`config.mk`:
```
export PLATFORM = ihp-sg13g2
export DESIGN_NAME = mc_control_fsm
export DESIGN_NICKNAME = d
export VERILOG_FILES = /design/src/rtl/mc_control_fsm.sv
export SDC_FILE = /design/constraint.sdc
export NUM_CORES = 1
export LEC_CHECK = 0
export BUFFER_PORTS_ARGS = -buffer_cell sg13g2_buf_2
export CAP_MARGIN = 20
export CORE_AREA = 20 20 83 86
export DETAILED_ROUTE_END_ITERATION = 8
export DIE_AREA = 0 0 103 106
export PLACE_DENSITY = 0.62
export SYNTH_ARGS = -nofsm -noshare
export SYNTH_HDL_FRONTEND = slang
export SYNTH_SLANG_ARGS = --single-unit
```
`constraint.sdc`:
```
create_clock -name Clk -period 0.9 [get_ports Clk]
set_input_delay 0.045 -clock Clk [delete_from_list [all_inputs] [get_ports Clk]]
set_output_delay 0.045 -clock Clk [all_outputs]
set_load 0.05 [all_outputs]
```
`src/rtl/mc_control_fsm.sv`:
```
// Multicycle MIPS control unit: main-decoder FSM, ALU decoder and PC-enable logic.
// Adds addi/bne/j, an optional memory-ready stall and illegal-opcode trapping.
module mc_control_fsm #(
  parameter bit MEM_HANDSHAKE = 1'b1,
  parameter bit SUPPORT_IMM   = 1'b1,
  parameter bit SUPPORT_JUMP  = 1'b1
) (
  input  logic       Clk,
  input  logic       Reset_n,
  input  logic [5:0] Opcode,
  input  logic [5:0] Funct,
  input  logic       Zero,
  input  logic       MemReady,
  output logic       MemReq,
  output logic       IorD,
  output logic       MemWrite,
  output logic       IRWrite,
  output logic       RegDst,
  output logic       MemtoReg,
  output logic       RegWrite,
  output logic       ALUSrcA,
  output logic [1:0] ALUSrcB,
  output logic [2:0] ALUControl,
  output logic [1:0] PCSrc,
  output logic       PCEn,
  output logic       IllegalOp,
  output logic [3:0] State
);

  localparam int unsigned OPW = 6;

  localparam logic [OPW-1:0] OP_RTYPE = 6'b000000;
  localparam logic [OPW-1:0] OP_LW    = 6'b100011;
  localparam logic [OPW-1:0] OP_SW    = 6'b101011;
  localparam logic [OPW-1:0] OP_BEQ   = 6'b000100;
  localparam logic [OPW-1:0] OP_BNE   = 6'b000101;
  localparam logic [OPW-1:0] OP_ADDI  = 6'b001000;
  localparam logic [OPW-1:0] OP_J     = 6'b000010;

  localparam logic [2:0] ALU_ADD = 3'b010;
  localparam logic [2:0] ALU_SUB = 3'b110;
  localparam logic [2:0] ALU_AND = 3'b000;
  localparam logic [2:0] ALU_OR  = 3'b001;
  localparam logic [2:0] ALU_SLT = 3'b111;

  typedef enum logic [3:0] {
    S_FETCH  = 4'd0,
    S_DECODE = 4'd1,
    S_MEMADR = 4'd2,
    S_MEMRD  = 4'd3,
    S_MEMWB  = 4'd4,
    S_MEMWR  = 4'd5,
    S_EXEC   = 4'd6,
    S_ALUWB  = 4'd7,
    S_BEQ    = 4'd8,
    S_ADDIEX = 4'd9,
    S_ADDIWB = 4'd10,
    S_JUMP   = 4'd11,
    S_BNE    = 4'd12,
    S_TRAP   = 4'd15
  } state_t;

  state_t     r_state;
  state_t     w_next;
  logic       w_go;
  logic       w_funct_ok;
  logic [2:0] w_alu_funct;
  logic       w_memreq;
  logic       w_memwrite;
  logic       w_irwrite;
  logic       w_regwrite;
  logic       w_pcwrite;
  logic       w_branch;
  logic       w_branchne;
  logic       w_illegal;

  // Memory states advance when the access completes, or every cycle without handshake.
  assign w_go = MemReady | !MEM_HANDSHAKE;

  always_ff @(posedge Clk or negedge Reset_n) begin
    if (!Reset_n) r_state <= S_FETCH;
    else          r_state <= w_next;
  end

  // ALU decoder for R-type function codes; unknown functs trap in DECODE.
  always_comb begin
    w_funct_ok  = 1'b1;
    w_alu_funct = ALU_ADD;
    case (Funct)
      6'b100000: w_alu_funct = ALU_ADD;
      6'b100010: w_alu_funct = ALU_SUB;
      6'b100100: w_alu_funct = ALU_AND;
      6'b100101: w_alu_funct = ALU_OR;
      6'b101010: w_alu_funct = ALU_SLT;
      default:   w_funct_ok  = 1'b0;
    endcase
  end

  always_comb begin
    w_next     = r_state;
    w_memreq   = 1'b0;
    w_memwrite = 1'b0;
    w_irwrite  = 1'b0;
    w_regwrite = 1'b0;
    w_pcwrite  = 1'b0;
    w_branch   = 1'b0;
    w_branchne = 1'b0;
    w_illegal  = 1'b0;
    IorD       = 1'b0;
    RegDst     = 1'b0;
    MemtoReg   = 1'b0;
    ALUSrcA    = 1'b0;
    ALUSrcB    = 2'b00;
    ALUControl = ALU_ADD;
    PCSrc      = 2'b00;
    case (r_state)
      S_FETCH: begin
        w_memreq  = 1'b1;
        ALUSrcB   = 2'b01;
        w_irwrite = w_go;
        w_pcwrite = w_go;
        if (w_go) w_next = S_DECODE;
      end
      S_DECODE: begin
        ALUSrcB = 2'b11;
        case (Opcode)
          OP_LW, OP_SW: w_next = S_MEMADR;
          OP_RTYPE:     w_next = w_funct_ok ? S_EXEC : S_TRAP;
          OP_BEQ:       w_next = S_BEQ;
          OP_BNE:       w_next = S_BNE;
          OP_ADDI:      w_next = SUPPORT_IMM ? S_ADDIEX : S_TRAP;
          OP_J:         w_next = SUPPORT_JUMP ? S_JUMP : S_TRAP;
          default:      w_next = S_TRAP;
        endcase
      end
      S_MEMADR: begin
        ALUSrcA = 1'b1;
        ALUSrcB = 2'b10;
        w_next  = (Opcode == OP_SW) ? S_MEMWR : S_MEMRD;
      end
      S_MEMRD: begin
        w_memreq = 1'b1;
        IorD     = 1'b1;
        if (w_go) w_next = S_MEMWB;
      end
      S_MEMWB: begin
        MemtoReg   = 1'b1;
        w_regwrite = 1'b1;
        w_next     = S_FETCH;
      end
      S_MEMWR: begin
        w_memreq   = 1'b1;
        IorD       = 1'b1;
        w_memwrite = 1'b1;
        if (w_go) w_next = S_FETCH;
      end
      S_EXEC: begin
        ALUSrcA    = 1'b1;
        ALUControl = w_alu_funct;
        w_next     = S_ALUWB;
      end
      S_ALUWB: begin
        RegDst     = 1'b1;
        w_regwrite = 1'b1;
        w_next     = S_FETCH;
      end
      S_BEQ, S_BNE: begin
        ALUSrcA    = 1'b1;
        ALUControl = ALU_SUB;
        PCSrc      = 2'b01;
        w_branch   = (r_state == S_BEQ);
        w_branchne = (r_state == S_BNE);
        w_next     = S_FETCH;
      end
      S_ADDIEX: begin
        ALUSrcA = 1'b1;
        ALUSrcB = 2'b10;
        w_next  = S_ADDIWB;
      end
      S_ADDIWB: begin
        w_regwrite = 1'b1;
        w_next     = S_FETCH;
      end
      S_JUMP: begin
        PCSrc     = 2'b10;
        w_pcwrite = 1'b1;
        w_next    = S_FETCH;
      end
      S_TRAP: begin
        w_illegal = 1'b1;
        w_next    = S_FETCH;
      end
      default: w_next = S_FETCH;
    endcase
  end

  // Write strobes are killed combinationally so an asserted reset aborts any partial write.
  assign MemReq    = Reset_n & w_memreq;
  assign MemWrite  = Reset_n & w_memwrite;
  assign IRWrite   = Reset_n & w_irwrite;
  assign RegWrite  = Reset_n & w_regwrite;
  assign IllegalOp = Reset_n & w_illegal;
  assign PCEn      = Reset_n & (w_pcwrite | (w_branch & Zero) | (w_branchne & ~Zero));
  assign State     = r_state;

endmodule

```
==> results.ini, run 1 <==
[placement]
hpwl_um=3190
place_inst=162
pre_cts_ws_ns=-0.0311
port_buffers=36
post_dp_cell_area_sq_um=1770
gp_congestion=0.552

[synth]
yosysUniqueCellTypes=29
yosys_warnings=1
synthTopCellsByArea=dfrbpq_1 17%, nor3_1 7.7%, nor2_1 6.1%, nor2b_1 6.1%, a221oi_1 4.9%
netlist_instances=102
syn_avg_cell_area_sq_um=11.6
netlist.area_leader.share_pct=16.6
syn-num-nets=118
yosysSeqAreaShare_pct=16.6
ys_ff_latch=4
yosysTopAreaCell=dfrbpq_1
syn_area_sq_um=1180

[clock_tree]
cts_tree=done
cts_max_level=1
numCtsBuffers=3
ctsHoldBuffers=0
clk_pin_slew_ns=0.03
root_buffer=buf_2
cts.path.max_buffers=2
clk_latency_ns=0.14
cts.sinks=4

[worst_setup_path]
slowest_delay_ns=0.20
end_kind=primary output
critPathLaunchType=register
crit_arrival_ns=1.01
critPathKind=reg -> out
cpMaxStageDelayCell=dfrbpq_2
cp_max_fo=5
r2r_setup_slack_ns=-0.12
crit_chain=buf_2 -> nor2_2 -> a21o_1 -> a22oi_1 -> o21ai_1 -> and2_2 -> buf_8
critPathBufInv=2
crit_family=compound AO/OA/AOI/OAI gates
worst_ep_required_time_ns=0.85

[sta]
max-slew-margin-rel_pct=93.2
finalHoldViolCount=0
drv_fanout=0
setup_slack_ns=-0.153
holdWs_ns=0.140
rsz0062_at_grt=yes
post-route-min-period_ns=1.05
skew_ns=0.00285
worst_pin_slew_ns=0.170
drv_slew=0
fmax_mhz=949
setup_viol=14
finalCritPeriodShare_pct=117
setup_tns_ns=-1.06

[grt]
grt_pass1_wl_um=6210
grt_max_degree=9
busiest_layer=Metal2
grt_pass1_vias=982
use_metal4_pct=0
metal2_usage_pct=14.2
grt.metal3_usage_pct=7.14
grt_use_total_pct=5.07
gr-total-overflow=0
antenna_found_initial=0

[run]
maxCapViolCount=0

[die]
die_h_um=106
fp.dieW_um=103
initial_core_util_pct=31.3
num_rows=16
io_pins=37
dieArea_sq_um=10900
core_sq_um=3770
nWellTaps=0

[drt]
first_pass_iters=4
wl_um=4140
wl_per_cell_um=23.8
initialDrtViolationCount=68
vias_per_cell=5.68
dr_total_vias=988
detail-route-antenna-nets=0
drc=0

[cells_and_area]
fin_util_pct=57.5
final_cell_mix=35 x buf_2, 20 x buf_8, 18 x buf_1, 7 x nor3_2
mostFrequentLayoutCell=buf_2
antenna_cells=0
syn_to_final_growth_pct=83.6
stdcell_area_sq_um=2170
largest_reg_flops=4
drive_above_1_share_pct=50.0
final_cells=174
nets=192

[power_and_ir_drop]
p_per_area_nw_per_um2=1520
power_mw=3.30
max-vdd-ir-drop_mv=12.8
p_leak_nw=123

[status]
status=complete, but fails checks
violations=negative setup slack

[hold_path]
min_path_type=in -> async

worst reg2reg max path, stage by stage (launching register included):
cell and delay (ns):
dfrbpq_2 0.21, buf_1 0.10, xor2_1 0.12, mux2_1 0.14, buf_2 0.08, nor3_2 0.10, a221oi_1 0.07, a22oi_1 0.08
worst paths after layout:
| kind | start | cells after the start | end |
|---|---|---|---|
| worst min-delay path | Reset_n | 1 | State[1]$_DFFE_PN0P_ |
| worst min register to register | State[2]$_DFFE_PN0P_ | 2 | State[0]$_DFFE_PN0P_ |
| max in group asynchronous | Reset_n | 1 | State[3]$_DFFE_PN0P_ |
| min in group Clk | MemReady | 3 | State[2]$_DFFE_PN0P_ |
| worst max register to register | State[0]$_DFFE_PN0P_ | 7 | State[1]$_DFFE_PN0P_ |
| worst max-delay path | State[1]$_DFFE_PN0P_ | 7 | PCEn |
power breakdown:
part           total [mW]  internal [mW]  switching, mW
combinational        2.72           1.28           1.45
clock               0.111         0.0650         0.0458
sequential          0.466          0.388         0.0787
total                3.30           1.73           1.57
cell type report:
class | count | area [sq um]
fill | 210 | 1600
multi-input combinational | 87 | 951
inverter | 7 | 54.4
timing repair buffer | 73 | 936
sequential | 4 | 203
clock buffer | 3 | 27.2
routing by layer:
metal	wire length [um]	vias to the layer above
Metal1	-	513
Metal3	1590	12
Metal4	42	0
Metal5	0	-
Metal2	2500	463
cell families (layout without fill, tap and decap cells):
logic type	count (synthesis)	after routing	share of synthesized area (%)
mux	1	1	1.53
simple gates	62	62	48.5
buf+inv	11	83	10.7
flops	4	4	16.6
xor+xnor	3	3	3.68
compound gates	21	21	19.0
synthesized netlist by cell type (all sizes together):
| cell type | count |
|---|---|
| a21o | 1 |
| a21oi | 5 |
| a221oi | 4 |
| a22oi | 5 |
| and2 | 6 |
| and4 | 1 |
| buf | 4 |
| dfrbpq | 4 |
| inv | 7 |
| mux2 | 1 |
| nand2 | 8 |
| nand2b | 4 |
| nand3 | 5 |
| nand3b | 1 |
| nand4 | 3 |
| nor2 | 10 |
| nor2b | 8 |
| nor3 | 11 |
| nor4 | 3 |
| o21ai | 6 |
| or2 | 2 |
| xnor2 | 1 |
| xor2 | 2 |
repair_timing:
item / CTS / global route
setup buffers: 7 / 3
endpoints found under the setup margin: 19 / 19
resized for setup: 31 / 23
pin swaps: 7 / 8
cloned: 0 / 0
No activity file was read; power rests on OpenSTA's default activity.
==> run 2, diff against run 1 <==
--- a/config.mk
+++ b/config.mk
@@ -7,10 +7,10 @@
 export LEC_CHECK = 0
 export BUFFER_PORTS_ARGS = -buffer_cell sg13g2_buf_2
 export CAP_MARGIN = 20
-export CORE_AREA = 20 20 83 86
+export CORE_AREA = 18 18 81 84
 export DETAILED_ROUTE_END_ITERATION = 8
-export DIE_AREA = 0 0 103 106
-export PLACE_DENSITY = 0.62
+export DIE_AREA = 0 0 99 102
+export PLACE_DENSITY_LB_ADDON = 0.15
 export SYNTH_ARGS = -nofsm -noshare
 export SYNTH_HDL_FRONTEND = slang
 export SYNTH_SLANG_ARGS = --single-unit
==> results.ini, run 2 (synthesis results as in run 1) <==
[die]
nWellTaps=0  ; unchanged
die_h_um=102  ; was 106 um
fp.dieW_um=99  ; was 103 um
num_rows=17  ; was 16
core_sq_um=4010  ; was 3770 sq um
dieArea_sq_um=10100  ; was 10900 sq um
initial_core_util_pct=29.5  ; was 31.3%
io_pins=37  ; unchanged

[power_and_ir_drop]
seqPwrFrac_pct=16.0  ; was 14.1%
p_switching_mw=1.53  ; was 1.57 mW
p_comb_share_pct=80.5  ; was 82.5%
p_int_mw=1.60  ; was 1.73 mW
swShare_pct=48.9  ; was 47.6%
p_leak_nw=132  ; was 123 nW
clkPwrFrac_pct=3.5  ; was 3.4%
p_per_area_nw_per_um2=1490  ; was 1520 nW/um^2
max-vdd-ir-drop_mv=10.7  ; was 12.8 mV

[cells_and_area]
final_cell_mix=32 x buf_2, 28 x buf_1, 15 x buf_8, 7 x nor3_2  ; was 35 x buf_2, 20 x buf_8, 18 x buf_1, 7 x nor3_2
fin_util_pct=52.4  ; was 57.5%
nFillCells=269  ; was 210
antenna_cells=0  ; unchanged
syn_to_final_growth_pct=77.5  ; was 83.6%
nets=194  ; was 192
mostFrequentLayoutCell=buf_2  ; unchanged
stdcell_area_sq_um=2100  ; was 2170 sq um
largest_reg_flops=4  ; unchanged
drive_above_1_share_pct=44.9  ; was 50.0%

[clock_tree]
numCtsBuffers=3  ; unchanged
ctsHoldBuffers=0  ; unchanged
cts_tree=done  ; unchanged
cts.sinks=4  ; unchanged
clk_latency_ns=0.14  ; about the same
cts.path.max_buffers=2  ; unchanged
cts_max_level=1  ; unchanged
clk_pin_slew_ns=0.03  ; about the same
root_buffer=buf_2  ; unchanged

[worst_setup_path]
end_kind=primary output  ; unchanged
r2r_cells=6  ; was 7
crit_arrival_ns=0.97  ; was 1.01 ns
critPathLaunchType=register  ; unchanged
crit_chain=and2_1 -> a21o_1 -> a22oi_1 -> o21ai_1 -> and2_2 -> buf_8  ; was buf_2 -> nor2_2 -> a21o_1 -> a22oi_1 -> o21ai_1 -> and2_2 -> buf_8
critPathKind=reg -> out  ; unchanged
cp_max_fo=8  ; was 5
worst_ep_required_time_ns=0.85  ; about the same
cpMaxStageDelayCell=dfrbpq_2  ; unchanged
slowest_delay_ns=0.26  ; was 0.20 ns

[sta]
skew_ns=0.00650  ; was 0.00285 ns
drv_fanout=0  ; unchanged
drv_slew=0  ; unchanged
post-route-min-period_ns=1.02  ; was 1.05 ns
worst_pin_slew_ns=0.177  ; was 0.170 ns
max-slew-margin-rel_pct=93.0  ; was 93.2%
finalCritPeriodShare_pct=113  ; was 117%
setup_slack_ns=-0.118  ; was -0.153 ns
fmax_mhz=982  ; was 949 MHz
rsz0062_at_grt=yes  ; unchanged
setup_viol=17  ; was 14
finalHoldViolCount=0  ; unchanged

[grt]
grt_pass1_wl_um=6260  ; was 6210 um
gr-total-overflow=0  ; unchanged
antenna_found_initial=0  ; unchanged
grt_pass1_vias=973  ; was 982
grt_max_degree=9  ; unchanged
grt_use_total_pct=5.58  ; was 5.07%

[drt]
wl_per_cell_um=22.1  ; was 23.8 um
detail-route-antenna-nets=0  ; unchanged
dr_total_vias=956  ; was 988
initialDrtViolationCount=65  ; was 68
drc=0  ; unchanged
first_pass_iters=4  ; unchanged
wl_um=3890  ; was 4140 um
vias_per_cell=5.43  ; was 5.68

[placement]
port_buffers=36  ; unchanged
post_dp_cell_area_sq_um=1720  ; was 1770 sq um
gp_congestion=0.510  ; was 0.552
hpwl_um=3200  ; was 3190 um

[status]
violations=negative setup slack  ; unchanged
status=complete, but fails checks  ; unchanged

[run]
maxCapViolCount=0  ; unchanged

[hold_path]
min_path_type=in -> async  ; unchanged

-- run 2: changes by cell type in the layout (fill, tap and decap cells not counted) --
cell     delta
nor2_2      -1
nand2_1     -1
buf_8       -5
nor2_1      +1
buf_2       -3
nand2_2     +1
buf_1      +10
-- run 2: metal layers --
metal | vias to the layer above | GRT usage (%) | wire [um]
Metal1 | 516 | - | -
Metal2 | 424 | 15.3 | 2260
Metal3 | 16 | 7.69 | 1540
Metal4 | 0 | 0.141 | 89
Metal5 | - | 0 | 0
-- run 2: power by group through the flow --
stage	clock network [mW]	logic, mW	registers, mW
2_1_floorplan	0	1.31	0.589
3_3_place_gp	0	1.98	0.501
3_5_place_dp	0	1.99	0.503
4_1_cts	0.112	2.39	0.497
5_1_grt	0.125	2.71	0.512
6_report	0.110	2.52	0.500
-- run 2: layout make-up --
type	count	area (sq um)	area share, %
multi-input combinational	87	951	45.3
inverter	7	54.4	2.59
timing repair buffer	75	864	41.1
sequential	4	203	9.68
clock buffer	3	27.2	1.30
-- run 2: metrics by stage --
stage | cells | TNS (ns) | setup WS (ns) | hold slack, ns | power, mW
after floorplan | 102 | -0.650 | -0.110 | 0.142 | 1.90
after global placement | 160 | -0.0104 | -0.0104 | 0.289 | 2.48
after detailed placement | 160 | -0.103 | -0.0431 | 0.286 | 2.49
after CTS | 171 | -0.799 | -0.136 | 0.140 | 3.00
after global routing | 176 | -2.18 | -0.191 | 0.135 | 3.35
final | 176 | -0.961 | -0.118 | 0.143 | 3.13
-- run 2: worst paths after layout --
| kind | startpoint | to | slack [ns] |
|---|---|---|---|
| min reg2reg | State[2]$_DFFE_PN0P_ | State[0]$_DFFE_PN0P_ | 0.40 |
| max reg2reg | State[1]$_DFFE_PN0P_ | State[2]$_DFFE_PN0P_ | -0.09 |
| max in group asynchronous | Reset_n | State[2]$_DFFE_PN0P_ | 0.73 |
| max | State[1]$_DFFE_PN0P_ | PCEn | -0.12 |
| min in group Clk | MemReady | State[2]$_DFFE_PN0P_ | 0.19 |
| min | Reset_n | State[0]$_DFFE_PN0P_ | 0.14 |
-- run 2: critical path, delay by kind of cell (launching register included) --
kind / cells / cell delay (ns)
AO/OA/AOI/OAI: 3 / 0.22
AND/OR/NAND/NOR: 2 / 0.26
buffers and inverters: 1 / 0.09
flip-flops: 1 / 0.26
-- run 2: timing repair --
action	CTS	global route
endpoints found under the setup margin	18	20
resized for setup	34	10
pin swaps	10	5
setup buffers	8	5
==> run 3, diff against run 2 <==
--- a/config.mk
+++ b/config.mk
@@ -5,11 +5,13 @@
 export SDC_FILE = /design/constraint.sdc
 export NUM_CORES = 1
 export LEC_CHECK = 0
+export ABC_AREA = 1
 export BUFFER_PORTS_ARGS = -buffer_cell sg13g2_buf_2
 export CAP_MARGIN = 20
 export CORE_AREA = 18 18 81 84
 export DETAILED_ROUTE_END_ITERATION = 8
 export DIE_AREA = 0 0 99 102
+export GPL_ROUTABILITY_DRIVEN = 0
 export PLACE_DENSITY_LB_ADDON = 0.15
 export SYNTH_ARGS = -nofsm -noshare
 export SYNTH_HDL_FRONTEND = slang
==> results.ini, run 3 <==
[sta]
drv_fanout=0  ; unchanged
skew_ns=0.000642  ; was 0.00650 ns
worst_pin_slew_ns=0.220  ; was 0.177 ns
max-slew-margin-rel_pct=91.2  ; was 93.0%
setup_slack_ns=-0.0656  ; was -0.118 ns
finalCritPeriodShare_pct=107  ; was 113%
fmax_mhz=1040  ; was 982 MHz
holdWs_ns=0.127  ; was 0.143 ns
setup_viol=12  ; was 17
post-route-min-period_ns=0.966  ; was 1.02 ns
rsz0062_at_grt=yes  ; unchanged
finalHoldViolCount=0  ; unchanged
setup_tns_ns=-0.368  ; was -0.961 ns
drv_slew=0  ; unchanged

[worst_setup_path]
r2r_setup_slack_ns=-0.04  ; was -0.09 ns
cp_max_fo=5  ; was 8
end_kind=primary output  ; unchanged
critPathKind=reg -> out  ; unchanged
crit_arrival_ns=0.92  ; was 0.97 ns
worst_ep_required_time_ns=0.85  ; about the same
critPathLaunchType=register  ; unchanged

[run]
maxCapViolCount=0  ; unchanged

[drt]
detail-route-antenna-nets=0  ; unchanged
initialDrtViolationCount=60  ; was 65
wl_um=3540  ; was 3890 um
drc=0  ; unchanged
wl_per_cell_um=19.2  ; was 22.1 um
first_pass_iters=4  ; unchanged
dr_total_vias=921  ; was 956
vias_per_cell=5.01  ; was 5.43

[clock_tree]
cts_tree=done  ; unchanged
clk_pin_slew_ns=0.03  ; about the same
root_buffer=buf_2  ; unchanged
cts.path.max_buffers=2  ; unchanged
cts.sinks=4  ; unchanged
clk_latency_ns=0.13  ; was 0.14 ns
numCtsBuffers=3  ; unchanged
ctsHoldBuffers=0  ; unchanged
cts_max_level=1  ; unchanged

[hold_path]
min_path_type=in -> async  ; unchanged

[grt]
grt_pass1_wl_um=5750  ; was 6260 um
gr-total-overflow=0  ; unchanged
grt_pass1_vias=979  ; was 973
antenna_found_initial=0  ; unchanged
grt_max_degree=7  ; was 9
grt_use_total_pct=5.12  ; was 5.58%

[die]
die_h_um=102  ; unchanged
dieArea_sq_um=10100  ; unchanged
core_sq_um=4010  ; unchanged
num_rows=17  ; unchanged
io_pins=37  ; unchanged
initial_core_util_pct=28.9  ; was 29.5%
fp.dieW_um=99  ; unchanged
nWellTaps=0  ; unchanged

[synth]
ys_ff_latch=4  ; unchanged
yosysSeqAreaShare_pct=16.9  ; was 16.6%
yosys_warnings=1  ; unchanged
syn_avg_cell_area_sq_um=9.99  ; was 11.6 sq um
synth.top_cells.by_count=21 x nor2_1, 15 x nand3_1, 14 x nand2_1  ; was 10 x nor2_1, 10 x nor3_1, 8 x nand2_1, 8 x nor2b_1
synth_most_common_cell=nor2_1
yosysUniqueCellTypes=20  ; was 29
synthTopCellsByArea=dfrbpq_1 17%, nor2_1 13%, nand3_1 12%, nand2_1 8.8%, nand2_2 7.5%  ; was dfrbpq_1 17%, nor3_1 7.7%, nor2_1 6.1%, nor2b_1 6.1%, a221oi_1 4.9%
yosysTopAreaCell=dfrbpq_1  ; unchanged
synthFlopType=dfrbpq_1  ; unchanged
netlist_instances=116  ; was 102
syn_area_sq_um=1160  ; was 1180 sq um
syn-num-nets=132  ; was 118
netlist.area_leader.share_pct=16.9  ; was 16.6%

[power_and_ir_drop]
p_per_area_nw_per_um2=1320  ; was 1490 nW/um^2
max-vdd-ir-drop_mv=6.50  ; was 10.7 mV
p_leak_nw=138  ; was 132 nW

[placement]
port_buffers=36  ; unchanged
hpwl_um=3040  ; was 3200 um
post_dp_cell_area_sq_um=1660  ; was 1720 sq um

[cells_and_area]
antenna_cells=0  ; unchanged
largest_reg_flops=4  ; unchanged
final_cell_mix=28 x buf_2, 25 x buf_1, 15 x nand3_1, 14 x nor2_1, 14 x nand2_2  ; was 32 x buf_2, 28 x buf_1, 15 x buf_8, 7 x nor3_2
nets=202  ; was 194
stdcell_area_sq_um=2010  ; was 2100 sq um
syn_to_final_growth_pct=73.6  ; was 77.5%
drive_above_1_share_pct=50.5  ; was 44.9%
mostFrequentLayoutCell=buf_2  ; unchanged

[status]
status=complete, but fails checks  ; unchanged
violations=negative setup slack  ; unchanged

-- run 3: final cells by class --
class	count	area, sq um
Fill cell	264	2000
Clock buffer	3	27.2
Sequential cell	4	203
Inverter	16	103
Multi-Input combinational cell	96	962
Timing Repair Buffer	65	717
-- run 3: final timing paths --
check | cells past startpoint | end | start
worst max register to register | 9 | State[2]$_DFFE_PN0P_ | State[1]$_DFFE_PN0P_
worst min-delay path | 1 | State[3]$_DFFE_PN0P_ | Reset_n
worst max-delay path | 7 | ALUControl[0] | State[2]$_DFFE_PN0P_
min in group Clk | 4 | State[1]$_DFFE_PN0P_ | MemReady
max in group asynchronous | 1 | State[0]$_DFFE_PN0P_ | Reset_n
worst min register to register | 3 | State[1]$_DFFE_PN0P_ | State[1]$_DFFE_PN0P_
-- run 3: metal layers --
metal | track usage [%] | routed length, um
Metal5 | 0 | 0
Metal4 | 0.611 | 176
Metal3 | 6.99 | 1340
Metal2 | 13.6 | 2020
-- run 3: worst max-delay path: stages, from the launching register on --
cell,delay (ns)
dfrbpq_2,0.21
inv_4,0.03
nor2_2,0.07
inv_2,0.04
nor2_2,0.10
nand2_2,0.07
o21ai_1,0.11
buf_4,0.15
-- run 3: cells by family after synthesis --
group,synth area share (%)
xor+xnor,1.25
buf+inv,8.29
compound gates,6.26
simple gates,67.3
flops,16.9
-- run 3: through the flow --
stage	utilization (%)	power (mW)	cells	setup slack (ns)
2_1_floorplan	-	1.66	116	-0.194
3_3_place_gp	41.5	2.18	168	-0.0384
3_5_place_dp	41.5	2.20	168	-0.0608
4_1_cts	47.2	2.51	181	-0.0863
5_1_grt	50.2	2.86	184	-0.133
6_report	50.2	2.66	184	-0.0656
-- run 3: what timing repair did --
item	CTS	global route
gates cloned	0	0
gates resized for setup	22	17
setup endpoints to repair	13	19
setup buffers	10	5
pin swaps	8	5
-- run 3: where the power goes --
group | switching [mW] | internal, mW | total, mW
logic | 1.21 | 0.879 | 2.09
clock network | 0.0379 | 0.0648 | 0.103
registers | 0.0864 | 0.381 | 0.468
